**src/rtl/spi_loader_unpack_pkg.sv**
```systemverilog
// Shared types and constants for the SPI loader word unpacker.
// Used by spi_loader_unpack; the optional checksum width lives here too.
package spi_loader_unpack_pkg;

   typedef enum logic [1:0] {
      IDLE = 2'd0,
      RUN  = 2'd1,
      DONE = 2'd2
   } state_t;

   localparam int WORD_W = 32;
   localparam int CSUM_W = 16;

   function automatic int lanes_of(input int out_w);
      return WORD_W / out_w;
   endfunction

endpackage

```
**src/rtl/spi_loader_unpack.sv**
```systemverilog
// Pops 32-bit words from the SPI loader FIFO and streams them out as OUT_W-bit lanes, lane 0 first.
// Optional running lane checksum on o_csum when SPI_LOADER_UNPACK_CSUM_EN is defined.
module spi_loader_unpack
   import spi_loader_unpack_pkg::*;
#(
   parameter int OUT_W = 8,
   parameter int CNT_W = 16
) (
   input  logic              clk,
   input  logic              reset,
   input  logic              i_start,
   input  logic [CNT_W-1:0]  i_words,
   output logic              o_fill,
   input  logic              i_fifo_empty,
   input  logic              i_fifo_low,
   output logic              o_fifo_rd,
   input  logic [WORD_W-1:0] i_fifo_dout,
   output logic              o_valid,
   output logic [OUT_W-1:0]  o_data,
   input  logic              i_ready,
   output logic              o_busy,
   output logic              o_done
`ifdef SPI_LOADER_UNPACK_CSUM_EN
   ,
   output logic [CSUM_W-1:0] o_csum
`endif
);

   localparam int LANES  = lanes_of(OUT_W);
   localparam int LIDX_W = (LANES > 1) ? $clog2(LANES) : 1;
   localparam logic [LIDX_W-1:0] LAST_LANE = LIDX_W'(LANES - 1);

   state_t              state_q, state_d;
   logic [CNT_W-1:0]    rd_left_q, out_left_q;
   logic                inflight_q;
   logic                full_q;
   logic [LIDX_W-1:0]   lane_q;
   logic [WORD_W-1:0]   word_q;
   logic                fill_q;
   logic                done_q;

   logic                hs;
   logic                last_hs;
   logic                final_hs;

   // NOTE: every signal written in always_comb gets a default first so no latch is inferred.
   always_comb begin
      hs       = full_q & i_ready;
      last_hs  = hs & (lane_q == LAST_LANE);
      final_hs = last_hs & (out_left_q == CNT_W'(1));

      // A restart pops nothing in its own cycle, so the new transfer starts from the FIFO head.
      o_fifo_rd = (state_q == RUN) & ~i_start & (rd_left_q != '0) & ~i_fifo_empty
                & ~inflight_q & (~full_q | last_hs);

      state_d = state_q;
      unique case (state_q)
         IDLE:    if (i_start && i_words != '0) state_d = RUN;
         RUN:     if (final_hs) state_d = DONE;
         DONE:    state_d = IDLE;
         default: state_d = IDLE;
      endcase
      if (i_start) state_d = (i_words != '0) ? RUN : IDLE;
   end

   assign o_valid = full_q;
   assign o_data  = word_q[int'(lane_q) * OUT_W +: OUT_W];
   assign o_busy  = (state_q == RUN) | (state_q == DONE);
   assign o_fill  = fill_q;
   assign o_done  = done_q;

   // NOTE: sequential state uses non-blocking assignments only, so every flop samples pre-edge values.
   always_ff @(posedge clk or posedge reset) begin
      if (reset) begin
         state_q    <= IDLE;
         rd_left_q  <= '0;
         out_left_q <= '0;
         inflight_q <= 1'b0;
         full_q     <= 1'b0;
         lane_q     <= '0;
         word_q     <= '0;
         fill_q     <= 1'b0;
         done_q     <= 1'b0;
      end else begin
         state_q    <= state_d;
         fill_q     <= (state_q == RUN) & i_fifo_low & (rd_left_q != '0);
         done_q     <= i_start ? (i_words == '0) : final_hs;
         inflight_q <= o_fifo_rd;

         // Start outranks capture: the return of a read issued by the aborted transfer is dropped.
         if (i_start) begin
            rd_left_q  <= i_words;
            out_left_q <= i_words;
            full_q     <= 1'b0;
            lane_q     <= '0;
            word_q     <= '0;
         end else begin
            if (o_fifo_rd) rd_left_q <= rd_left_q - CNT_W'(1);
            if (inflight_q) begin
               word_q <= i_fifo_dout;
               full_q <= 1'b1;
               lane_q <= '0;
            end else if (hs) begin
               if (lane_q == LAST_LANE) begin
                  full_q     <= 1'b0;
                  lane_q     <= '0;
                  out_left_q <= out_left_q - CNT_W'(1);
               end else begin
                  lane_q <= lane_q + LIDX_W'(1);
               end
            end
         end
      end
   end

`ifdef SPI_LOADER_UNPACK_CSUM_EN
   logic [CSUM_W-1:0] csum_q;

   always_ff @(posedge clk or posedge reset) begin
      if (reset)        csum_q <= '0;
      else if (i_start) csum_q <= '0;
      else if (hs)      csum_q <= csum_q + CSUM_W'(o_data);
   end

   assign o_csum = csum_q;
`endif

endmodule

```
**config.mk**
```make
export PLATFORM = asap7
export DESIGN_NAME = spi_loader_unpack
export DESIGN_NICKNAME = d
export VERILOG_FILES = /design/src/rtl/spi_loader_unpack_pkg.sv /design/src/rtl/spi_loader_unpack.sv
export SDC_FILE = /design/constraint.sdc
export NUM_CORES = 1
export LEC_CHECK = 0
export BUFFER_PORTS_ARGS = -buffer_cell BUFx2_ASAP7_75t_R
export CAP_MARGIN = 10
export CORE_ASPECT_RATIO = 0.5
export CORE_UTILIZATION = 60
export CORNER = TC
export CTS_CLUSTER_SIZE = 16
export DETAILED_ROUTE_END_ITERATION = 10
export GPL_ROUTABILITY_DRIVEN = 0
export PLACE_DENSITY = 0.93
export SLEW_MARGIN = 20
export SYNTH_ARGS = -nofsm -noshare
export SYNTH_HDL_FRONTEND = slang
export SYNTH_SLANG_ARGS = --single-unit
```
**constraint.sdc**
```tcl
# times in ps, capacitances in fF
create_clock -name clk -period 710 [get_ports clk]
set_input_delay 71 -clock clk [delete_from_list [all_inputs] [get_ports clk]]
set_output_delay 71 -clock clk [all_outputs]
set_load 2 [all_outputs]
```
==> results of run 1 <==
## sequential cells by signal (all words and copies together), names as in the netlist
| name | count |
|---|---|
| o_valid | 1 |
| rd_left_q | 16 |
| inflight_q | 1 |
| word_q | 32 |
| o_fill | 1 |
| lane_q | 2 |
| o_done | 1 |
| out_left_q | 16 |
| state_q | 2 |
## layer usage
layer  vias up  global-route usage [%]  wire, um  part of all wire, %
M1        1658                       -         -                    -
M2        2398                    21.9       405                   34
M3         327                    19.5       592                   49
M4          57                    3.58       145                   12
M5           0                    4.01        62                  5.1
M6           0                       0         0                    0
M7           -                       0         0                    0
## critical path: cells and delay by family (launching register included)
kind,cells,cell delay [ps]
flip-flops,1,121
buffers and inverters,3,88
AND/OR/NAND/NOR,2,148
## final timing paths
path | startpoint | endpoint | slack (ps) | depth (start not counted)
worst max register to register | inflight_q | rd_left_q[12] | 305 | 6
max in group asynchronous | reset | word_q[3] | 592 | 3
min in group asynchronous | reset | word_q[29] | 65 | 3
worst max-delay path | inflight_q | o_fifo_rd | 207 | 5
worst min register to register | state_q[1] | o_fill | 77 | 1
worst min-delay path | i_fifo_low | o_fill | 22 | 2
## cell type report
class                      instances  area, um^2
timing repair buffer              71        5.66
clock buffer                      13        1.52
inverter                          40        1.85
sequential                        72        27.3
multi-input combinational        295        30.4
clock inverter                     2       0.160
tie                               72        3.15
fill                             519        28.9
tap                               52        1.52
## cells in the final DEF, fill, tap and decap left out, types with 2 or more instances in the layout
| cell | synthesis | routed |
|---|---|---|
| AOI21x1 | 6 | 6 |
| BUFx3 | 2 | 3 |
| XNOR2x2 | 12 | 12 |
| OR2x2 | 3 | 3 |
| AND5x1 | 6 | 6 |
| NOR3x1 | 2 | 2 |
| AO32x1 | 2 | 2 |
| NOR2x1 | 27 | 27 |
| INVx1 | 39 | 36 |
| OR3x1 | 9 | 9 |
| BUFx4 | 0 | 9 |
| AND3x1 | 15 | 15 |
| OR5x1 | 3 | 3 |
| TIEHIx1 | 1 | 72 |
| DFFASRHQNx1 | 72 | 72 |
| AND4x2 | 2 | 2 |
| AO21x1 | 70 | 70 |
| AND4x1 | 10 | 10 |
| OA211x2 | 9 | 9 |
| AO221x2 | 3 | 3 |
| AND2x2 | 67 | 67 |
| AND5x2 | 2 | 2 |
| XOR2x2 | 2 | 2 |
| OR4x1 | 4 | 4 |
| NAND2x1 | 15 | 15 |
| BUFx2 | 22 | 67 |
| INVx2 | 0 | 3 |
| OA21x2 | 4 | 4 |
| AO31x2 | 7 | 7 |
| BUFx8 | 0 | 3 |
| OAI21x1 | 8 | 8 |
## logic make-up after synthesis
group                     Yosys count  share of synthesized area [%]
AOI/OAI and AO/OA                 115                           20.1
xor gates and xnor gates           14                           3.62
buffers and inverters              68                           6.91
DFF                                72                           44.0
other                               1                         0.0705
and+or+nand+nor                   166                           25.3
## power by group
group | internal (mW) | switching [mW] | leakage [nW] | total [mW]
sequential | 0.0911 | 0.00910 | 11.4 | 0.100
combinational | 0.0248 | 0.0254 | 37.5 | 0.0502
clock | 0.0394 | 0.0413 | 2.04 | 0.0807
## through the flow
| step | power (mW) | instances |
|---|---|---|
| after global routing | 0.238 | 617 |
| final | 0.231 | 617 |
| after global placement | 0.150 | 600 |
| after CTS | 0.230 | 615 |
| after detailed placement | 0.151 | 600 |
| after floorplan | 0.143 | 507 |
==> flow_metrics.py, run 1 <==
metrics = {
    "floorplanning": {
        "die-area_um2": 150,
        "die_y_um": 9.19,
        "rows": 26,
        "die_width_um": 16.4,
        "io_pins": 67,
        "core_um2": 100,
        "start_util_pct": 61.7,
    },
    "pwr": {
        "leakagePower_nw": 51.0,
        "powerDensity_mw_per_mm2": 3230,
        "vdd_drop_max_uv": 971,
    },
    "critical_path": {
        "cp-start-kind": "register",
        "crit_arrival_ps": 432,
        "cpMaxStageDelayCell": "DFFASRHQNx1",
        "cp_max_fo": 21,
        "crit_chain": "INVx2 -> OR5x1 -> OR3x1 -> INVx5 -> BUFx2",
        "end_kind": "output pin",
        "critPathMaxStageDelay_ps": 121,
        "worstPathRequired_ps": 639,
        "criticalPathCategory": "register to output pin",
    },
    "layout": {
        "area_delta_synth_final_pct": 15.4,
        "design_area_um2": 71.5,
        "drive_gt1_share_pct": 36.1,
        "final_util_pct": 71.2,
        "antenna_cells": 0,
        "fin_nets": 615,
    },
    "synthesis": {
        "synth_top_area_share_pct": 44.0,
        "ys_types": 38,
        "yosysTopAreaCell": "DFFASRHQNx1",
        "yosysMostFrequentCell": "DFFASRHQNx1",
        "async_flop_share_pct": 100,
        "synth_common_cells": "72 x DFFASRHQNx1, 70 x AO21x1, 67 x AND2x2",
        "netlist_area_um2": 62.0,
        "yosys-top-cells-area": "DFFASRHQNx1 44%, AO21x1 9.9%, AND2x2 9.4%, NOR2x1 3.8%, XNOR2x2 3.1%",
        "ys_seq_elements": 72,
        "synth_warnings": 1,
        "syn-mean-instance-area_um2": 0.142,
        "synthCells": 436,
        "ys.flop_type": "DFFASRHQNx1",
        "seq_area_frac_synth_pct": 44.0,
    },
    "clock_network": {
        "clockBufferDepth": 2,
        "cts_hold_buf": 0,
        "h-tree-depth": 3,
        "cts_sinks": 72,
        "cts.repair.resized": 0,
        "clock_latency_ps": 63,
        "cts_root_buf": "BUFx4",
        "clkTransAtPathRegs_ps": 23,
        "cts_setup_buffers": 0,
        "cts_tree": "done",
        "cts_buffers": 9,
    },
    "timing": {
        "setup_violations": 0,
        "fin_crit_ps": 503,
        "finalHoldViolCount": 0,
        "finClkSkew_ps": 4.51,
        "slew_viol_final": 0,
        "worst_slew_pin_slew_ps": 222,
        "rsz0062_at_grt": "no",
        "setup_slack_ps": 207,
        "fmax_ghz": 1.99,
        "relSlewSlack_pct": 30.8,
        "fin_crit_sh_pct": 70.8,
        "setup_tns_ps": 0,
        "hold_slack_ps": 22.2,
    },
    "detailed_routing": {
        "wl_mm": 1.21,
        "drt_pass1_iterations": 4,
        "vias": 4440,
        "drc": 0,
        "wl_per_cell_um": 1.95,
        "antenna_left": 0,
        "via_per_inst": 7.20,
        "drt_iter0_markers": 139,
    },
    "placed_design": {
        "portBuffers": 66,
        "dp_slack_ps": 286,
        "placed_area_um2": 69.3,
        "hpwl_um": 848,
    },
    "global_route": {
        "gr-total-overflow": 0,
        "grt.total_usage_pct": 9.98,
        "first_global_vias": 4179,
        "grt_pass1_wl_mm": 1.94,
        "grt_max_degree": 73,
    },
    "flow_run": {
        "maxCapViolCount": 0,
    },
    "min_path": {
        "hp-class": "input pin to register",
    },
    "run_status": {
        "status": "finished, final reports clean",
    },
}
Note: power is estimated with default switching activity, not from simulation.
==> run 2: changes to the inputs <==
--- a/config.mk
+++ b/config.mk
@@ -8,12 +8,12 @@
 export BUFFER_PORTS_ARGS = -buffer_cell BUFx2_ASAP7_75t_R
 export CAP_MARGIN = 10
 export CORE_ASPECT_RATIO = 0.5
-export CORE_UTILIZATION = 60
+export CORE_UTILIZATION = 53
 export CORNER = TC
 export CTS_CLUSTER_SIZE = 16
 export DETAILED_ROUTE_END_ITERATION = 10
 export GPL_ROUTABILITY_DRIVEN = 0
-export PLACE_DENSITY = 0.93
+export PLACE_DENSITY = 0.88
 export SLEW_MARGIN = 20
 export SYNTH_ARGS = -nofsm -noshare
 export SYNTH_HDL_FRONTEND = slang
==> constraint.sdc (replaced) <==
# times in ps, capacitances in fF
create_clock -name clk -period 460 [get_ports clk]
set_input_delay 46 -clock clk [delete_from_list [all_inputs] [get_ports clk]]
set_output_delay 46 -clock clk [all_outputs]
set_load 2 [all_outputs]
==> run 2 against run 1 <==
  * Clock skew decreased by 0.41 ps
  * Critical path depth unchanged
  * Flip-flop and latch count unchanged
  * Die area increased by 11%
  * Critical endpoint unchanged
  * Highest routed layer unchanged
==> flow_metrics.py, run 2 (synthesis results as in run 1) <==
metrics = {
    "run_status": {
        "status": "finished, final reports clean",
    },
    "clock_network": {
        "clock_latency_ps": 63,
        "cts_sinks": 72,
        "h-tree-depth": 3,
        "cts_tree": "done",
        "clockBufferDepth": 2,
        "cts_root_buf": "BUFx4",
        "clkTransAtPathRegs_ps": 24,
        "cts_buffers": 9,
        "cts.repair.resized": 0,
    },
    "critical_path": {
        "worst-path-buf-inv": 2,
        "cp-start-kind": "register",
        "crit_top_cell": "AND5x2",
        "crit_arrival_ps": 345,
        "cp_max_fo": 13,
        "critPathMaxStageDelay_ps": 81,
        "criticalPathCategory": "register to output pin",
        "cpMaxStageDelayCell": "DFFASRHQNx1",
        "crit_family": "simple AND/OR/NAND/NOR gates",
        "crit_chain": "AND5x2 -> AND5x2 -> OR3x1 -> INVx5 -> BUFx2",
        "worstPathRequired_ps": 414,
        "end_kind": "output pin",
    },
    "placed_design": {
        "portBuffers": 66,
        "hpwl_um": 896,
        "dp_slack_ps": 133,
    },
    "detailed_routing": {
        "drt_iter0_markers": 121,
        "wl_per_cell_um": 1.98,
        "drc": 0,
        "via_per_inst": 7.16,
        "vias": 4474,
        "antenna_left": 0,
        "wl_mm": 1.24,
        "drt_pass1_iterations": 4,
    },
    "timing": {
        "setup_tns_ps": 0,
        "worst_slew_pin_slew_ps": 166,
        "setup_violations": 0,
        "hold_slack_ps": 5.51,
        "fin_crit_ps": 391,
        "relSlewSlack_pct": 48.1,
        "setup_slack_ps": 69.1,
        "finalHoldViolCount": 0,
        "rsz0062_at_grt": "no",
        "slew_viol_final": 0,
        "finClkSkew_ps": 4.10,
        "fmax_ghz": 2.56,
        "fin_crit_sh_pct": 85.0,
    },
    "global_route": {
        "grt_pass1_wl_mm": 1.96,
        "first_global_vias": 4150,
        "gr-total-overflow": 0,
        "grt_max_degree": 50,
        "grt.total_usage_pct": 9.30,
    },
    "floorplanning": {
        "io_pins": 67,
        "rows": 28,
        "die_y_um": 9.65,
        "die_width_um": 17.3,
        "die-area_um2": 167,
        "core_um2": 115,
        "start_util_pct": 53.9,
    },
    "pwr": {
        "leakagePower_nw": 51.5,
        "powerDensity_mw_per_mm2": 5290,
        "vdd_drop_max_uv": 2000,
    },
    "layout": {
        "final_cell_mix": "72 x DFFASRHQNx1, 72 x TIEHIx1, 70 x AO21x1",
        "largest_reg_flops": 32,
        "regMostFlops": "word_q",
        "antenna_cells": 0,
        "area_delta_synth_final_pct": 16.1,
        "drive_gt1_share_pct": 36.6,
        "top_regs": "word_q (32), out_left_q (16), rd_left_q (16)",
        "final_util_pct": 62.5,
        "fin_nets": 618,
    },
    "min_path": {
        "hp-class": "input pin to register",
    },
    "flow_run": {
        "maxCapViolCount": 0,
    },
}
## run 2: cell types whose count changed in the layout (fill, tap and decap cells not counted)
cell / change
BUFx10: +5
BUFx3: +3
BUFx8: -3
BUFx12f: -1
BUFx16f: -1
BUFx6f: +1
## run 2: where the power goes
group / internal, mW / switching (mW)
sequential: 0.141 / 0.0135
combinational: 0.0378 / 0.0400
clock: 0.0822 / 0.0666
## run 2: final timing paths
path | startpoint | endpoint | slack (ps) | depth (start not counted)
worst max-delay path | rd_left_q[4] | o_fifo_rd | 69 | 5
worst min-delay path | i_words[2] | out_left_q[2] | 6 | 2
worst max register to register | rd_left_q[4] | rd_left_q[7] | 125 | 6
worst min register to register | state_q[0] | state_q[0] | 79 | 2
max in group asynchronous | reset | rd_left_q[8] | 310 | 3
min in group asynchronous | reset | word_q[22] | 14 | 2
## run 2: metal layers
metal  wire (um)  track usage (%)
M6             0                0
M2           424             20.6
M7             0                0
M5            49             2.94
M4           137             2.68
M3           627             19.1
## run 2: repair_timing
| action | CTS | global route |
|---|---|---|
| hold endpoints to repair | 1 | 0 |
| hold buffers | 1 | 0 |
| setup buffers | 0 | 0 |
## run 2: final cells by class
cell class | instances | area (um^2)
Fill cell | 605 | 43.1
Multi-Input combinational cell | 295 | 30.4
Sequential cell | 72 | 27.3
Timing Repair Buffer | 74 | 5.55
Tie cell | 72 | 3.15
Clock buffer | 14 | 1.94
Inverter | 40 | 1.85
Tap cell | 56 | 1.63
Clock inverter | 2 | 0.160
## run 2: metrics by stage
stage,cells,power (mW),area (um^2)
6_report,625,0.381,72.0
4_1_cts,625,0.381,72.0
2_1_floorplan,507,0.220,65.1
3_3_place_gp,608,0.233,69.8
3_5_place_dp,608,0.235,69.8
5_1_grt,625,0.392,72.0
==> run 3: changes to the inputs <==
--- a/config.mk
+++ b/config.mk
@@ -5,6 +5,7 @@
 export SDC_FILE = /design/constraint.sdc
 export NUM_CORES = 1
 export LEC_CHECK = 0
+export ABC_AREA = 1
 export BUFFER_PORTS_ARGS = -buffer_cell BUFx2_ASAP7_75t_R
 export CAP_MARGIN = 10
 export CORE_ASPECT_RATIO = 0.5
==> constraint.sdc (replaced) <==
# times in ps, capacitances in fF
create_clock -name clk -period 320 [get_ports clk]
set_input_delay 32 -clock clk [delete_from_list [all_inputs] [get_ports clk]]
set_output_delay 32 -clock clk [all_outputs]
set_load 2 [all_outputs]
==> run 3 against run 2 <==
  * Clock power rose by 20%
  * Count of clock-buffer cells in the layout fell by 2
  * First-iteration DRC count fell by 47%
  * Clock skew fell by 0.33 ps
  * Global-route usage rose by 0.24 points
  * Non-clock buffer count rose by 67
  * Die area rose by 2.3%
  * Sequential share of layout area fell by 3.6 points
  * Final area rose by 10%
  * Synthesized cell count rose by 5.7%
  * Register-to-register slack got worse by 110 ps
  * Routed wire length rose by 8.0%
  * Critical path type unchanged
==> flow_metrics.py, run 3 <==
metrics = {
    "placed_design": {
        "hpwl_um": 941,
        "dp.cells": 653,
        "portBuffers": 66,
        "placed_area_um2": 73.3,
        "dp_slack_ps": 16.5,
    },
    "detailed_routing": {
        "wl_per_cell_um": 1.84,
        "vias": 4896,
        "drc": 0,
        "via_per_inst": 6.74,
        "drt_pass1_iterations": 4,
        "wl_mm": 1.34,
        "drt_iter0_markers": 64,
        "antenna_left": 0,
    },
    "floorplanning": {
        "io_pins": 67,
        "die-area_um2": 171,
        "die_width_um": 17.5,
        "die_y_um": 9.76,
        "rows": 28,
        "core_um2": 117,
        "start_util_pct": 54.6,
    },
    "synthesis": {
        "yosys-top-cells-area": "DFFASRHQNx1 43%, AO21x1 6.9%, AO22x1 6.6%, OAI21x1 6.6%, NAND2x1 6.2%",
        "yosysMostFrequentCell": "DFFASRHQNx1",
        "netlist_area_um2": 63.7,
        "seq_area_frac_synth_pct": 42.8,
        "ys.flop_type": "DFFASRHQNx1",
        "synth_compound_area_share_pct": 24.8,
        "ys_types": 31,
        "synth_warnings": 1,
        "yosysTopAreaCell": "DFFASRHQNx1",
        "synth_xor_area_share_pct": 2.26,
        "syn-mean-instance-area_um2": 0.138,
        "synth_common_cells": "72 x DFFASRHQNx1, 70 x INVx1, 50 x AO21x1",
        "synthAdderAreaFrac_pct": 0,
        "synthCells": 461,
        "synth_top_area_share_pct": 42.8,
        "ys_seq_elements": 72,
        "yosys.area_share.simple_pct": 22.3,
        "synth_comb_area_leader": "compound AO/OA/AOI/OAI gates",
        "async_flop_share_pct": 100,
    },
    "critical_path": {
        "cp_max_fo": 6,
        "crit_arrival_ps": 279,
        "cp-start-kind": "register",
        "r2r_slack_ps": 10,
        "criticalPathCategory": "register to output pin",
        "critPathLaunch": "rd_left_q[13]",
        "r2r_cells": 10,
        "crit_chain": "AND2x2 -> NAND3x1 -> NOR3x1 -> AOI21x1 -> BUFx6f -> BUFx2",
        "cpMaxStageDelayCell": "DFFASRHQNx1",
        "end_kind": "output pin",
        "worstPathRequired_ps": 288,
        "rr_endpoint": "rd_left_q[3]",
        "timing.rr.start": "rd_left_q[4]",
        "critPathMaxStageDelay_ps": 76,
    },
    "layout": {
        "fin_nets": 719,
        "largest_reg_flops": 32,
        "drive_gt1_share_pct": 32.1,
        "final_util_pct": 68.1,
        "finalNonFillerCells": 726,
        "antenna_cells": 0,
        "final_cell_mix": "110 x BUFx2, 72 x DFFASRHQNx1, 72 x TIEHIx1",
        "layout_commonest_cell": "BUFx2",
        "regMostFlops": "word_q",
        "area_delta_synth_final_pct": 24.7,
        "register_area_um2": 27.3,
        "design_area_um2": 79.5,
        "multi_input_area_um2": 31.5,
        "n_fill_cell": 560,
        "top_regs": "word_q (32), out_left_q (16), rd_left_q (16)",
    },
    "timing": {
        "setup_violations": 0,
        "hold_slack_ps": 3.44,
        "finClkSkew_ps": 3.77,
        "slew_viol_final": 0,
        "setup_tns_ps": 0,
        "worst_slew_pin_slew_ps": 129,
        "fin_crit_ps": 311,
        "finalHoldViolCount": 0,
        "fmax_ghz": 3.22,
        "setup_slack_ps": 9.16,
        "relSlewSlack_pct": 59.8,
        "fin_crit_sh_pct": 97.1,
    },
    "clock_network": {
        "cts_sinks": 72,
        "cts_root_buf": "BUFx4",
        "h-tree-depth": 3,
        "cts_tree": "done",
        "cts_buffers": 9,
        "clock_latency_ps": 63,
        "clkTransAtPathRegs_ps": 23,
        "clockBufferDepth": 2,
    },
    "run_status": {
        "status": "finished, final reports clean",
    },
    "global_route": {
        "gr-total-overflow": 0,
        "grt_pass1_wl_mm": 2.10,
        "grt.total_usage_pct": 9.54,
        "grt_max_degree": 45,
        "first_global_vias": 4572,
    },
    "min_path": {
        "holdCritStartpoint": "i_ready",
        "holdPathStages": 3,
        "holdPathEnd": "lane_q[0]",
        "hp-class": "input pin to register",
    },
    "pwr": {
        "vdd_drop_max_uv": 2520,
        "finalPower_mw": 0.590,
        "powerDensity_mw_per_mm2": 7430,
        "leakagePower_nw": 53.5,
    },
    "flow_run": {
        "maxCapViolCount": 0,
    },
}
run 3: changes by cell type after synthesis, moves of 10 or more:
cell     change
NAND2x2     +14
AO22x1      +31
NAND2x1     +30
AOI21x1     +12
XNOR2x2     -10
AND2x2      -44
AO21x1      -20
INVx1       +31
OAI21x1     +28
run 3: power by group:
part / switching (mW) / internal, mW / total, mW / leakage, nW
clock: 0.0960 / 0.0826 / 0.179 / 2.05
sequential: 0.0181 / 0.210 / 0.228 / 11.5
combinational: 0.0999 / 0.0833 / 0.183 / 40.0
total: 0.214 / 0.376 / 0.590 / 53.5
run 3: worst max-delay path by stage:
stage                          to  cells after the start
floorplan            rd_left_q[5]                     10
global placement    rd_left_q[10]                      9
detailed placement  rd_left_q[10]                      9
CTS                     o_data[0]                      7
global route            o_fifo_rd                      6
finish                  o_fifo_rd                      6
run 3: metal layers:
metal	wire, um	global-route usage, %	vias to the layer above
M1	-	-	1846
M3	690	20.1	373
M4	168	2.90	43
M7	0	0	-
M6	0	0	0
M5	43	2.81	0
M2	434	20.6	2634
run 3: critical path: cells and delay by family, from the launching register on:
family	cells	cell delay, ps
compound gates	1	20
buf+inv	2	48
flops	1	76
simple gates	3	70
run 3: logic make-up after synthesis:
| logic type | count (synthesis) |
|---|---|
| and+or+nand+nor | 145 |
| other | 1 |
| AOI/OAI and AO/OA | 143 |
| DFF | 72 |
| xor gates and xnor gates | 9 |
| buffers and inverters | 91 |
run 3: what timing repair did:
item / CTS / global route
gates resized for setup: 1 / 3
hold buffers: 43 / 0
endpoints found under the hold margin: 71 / 0
setup buffers: 5 / 9
pin swaps: 1 / 3
setup endpoints to repair: 1 / 14
run 3: final cells by class:
cell class / instances / share of cell area (%)
clock inverters: 4 / 0.404
tie cells: 72 / 3.96
repair buffers: 141 / 13.9
multi-input cells: 297 / 39.6
inverters: 72 / 4.05
flip-flops and latches: 72 / 34.3
well taps: 56 / 2.05
clock buffers: 12 / 1.72
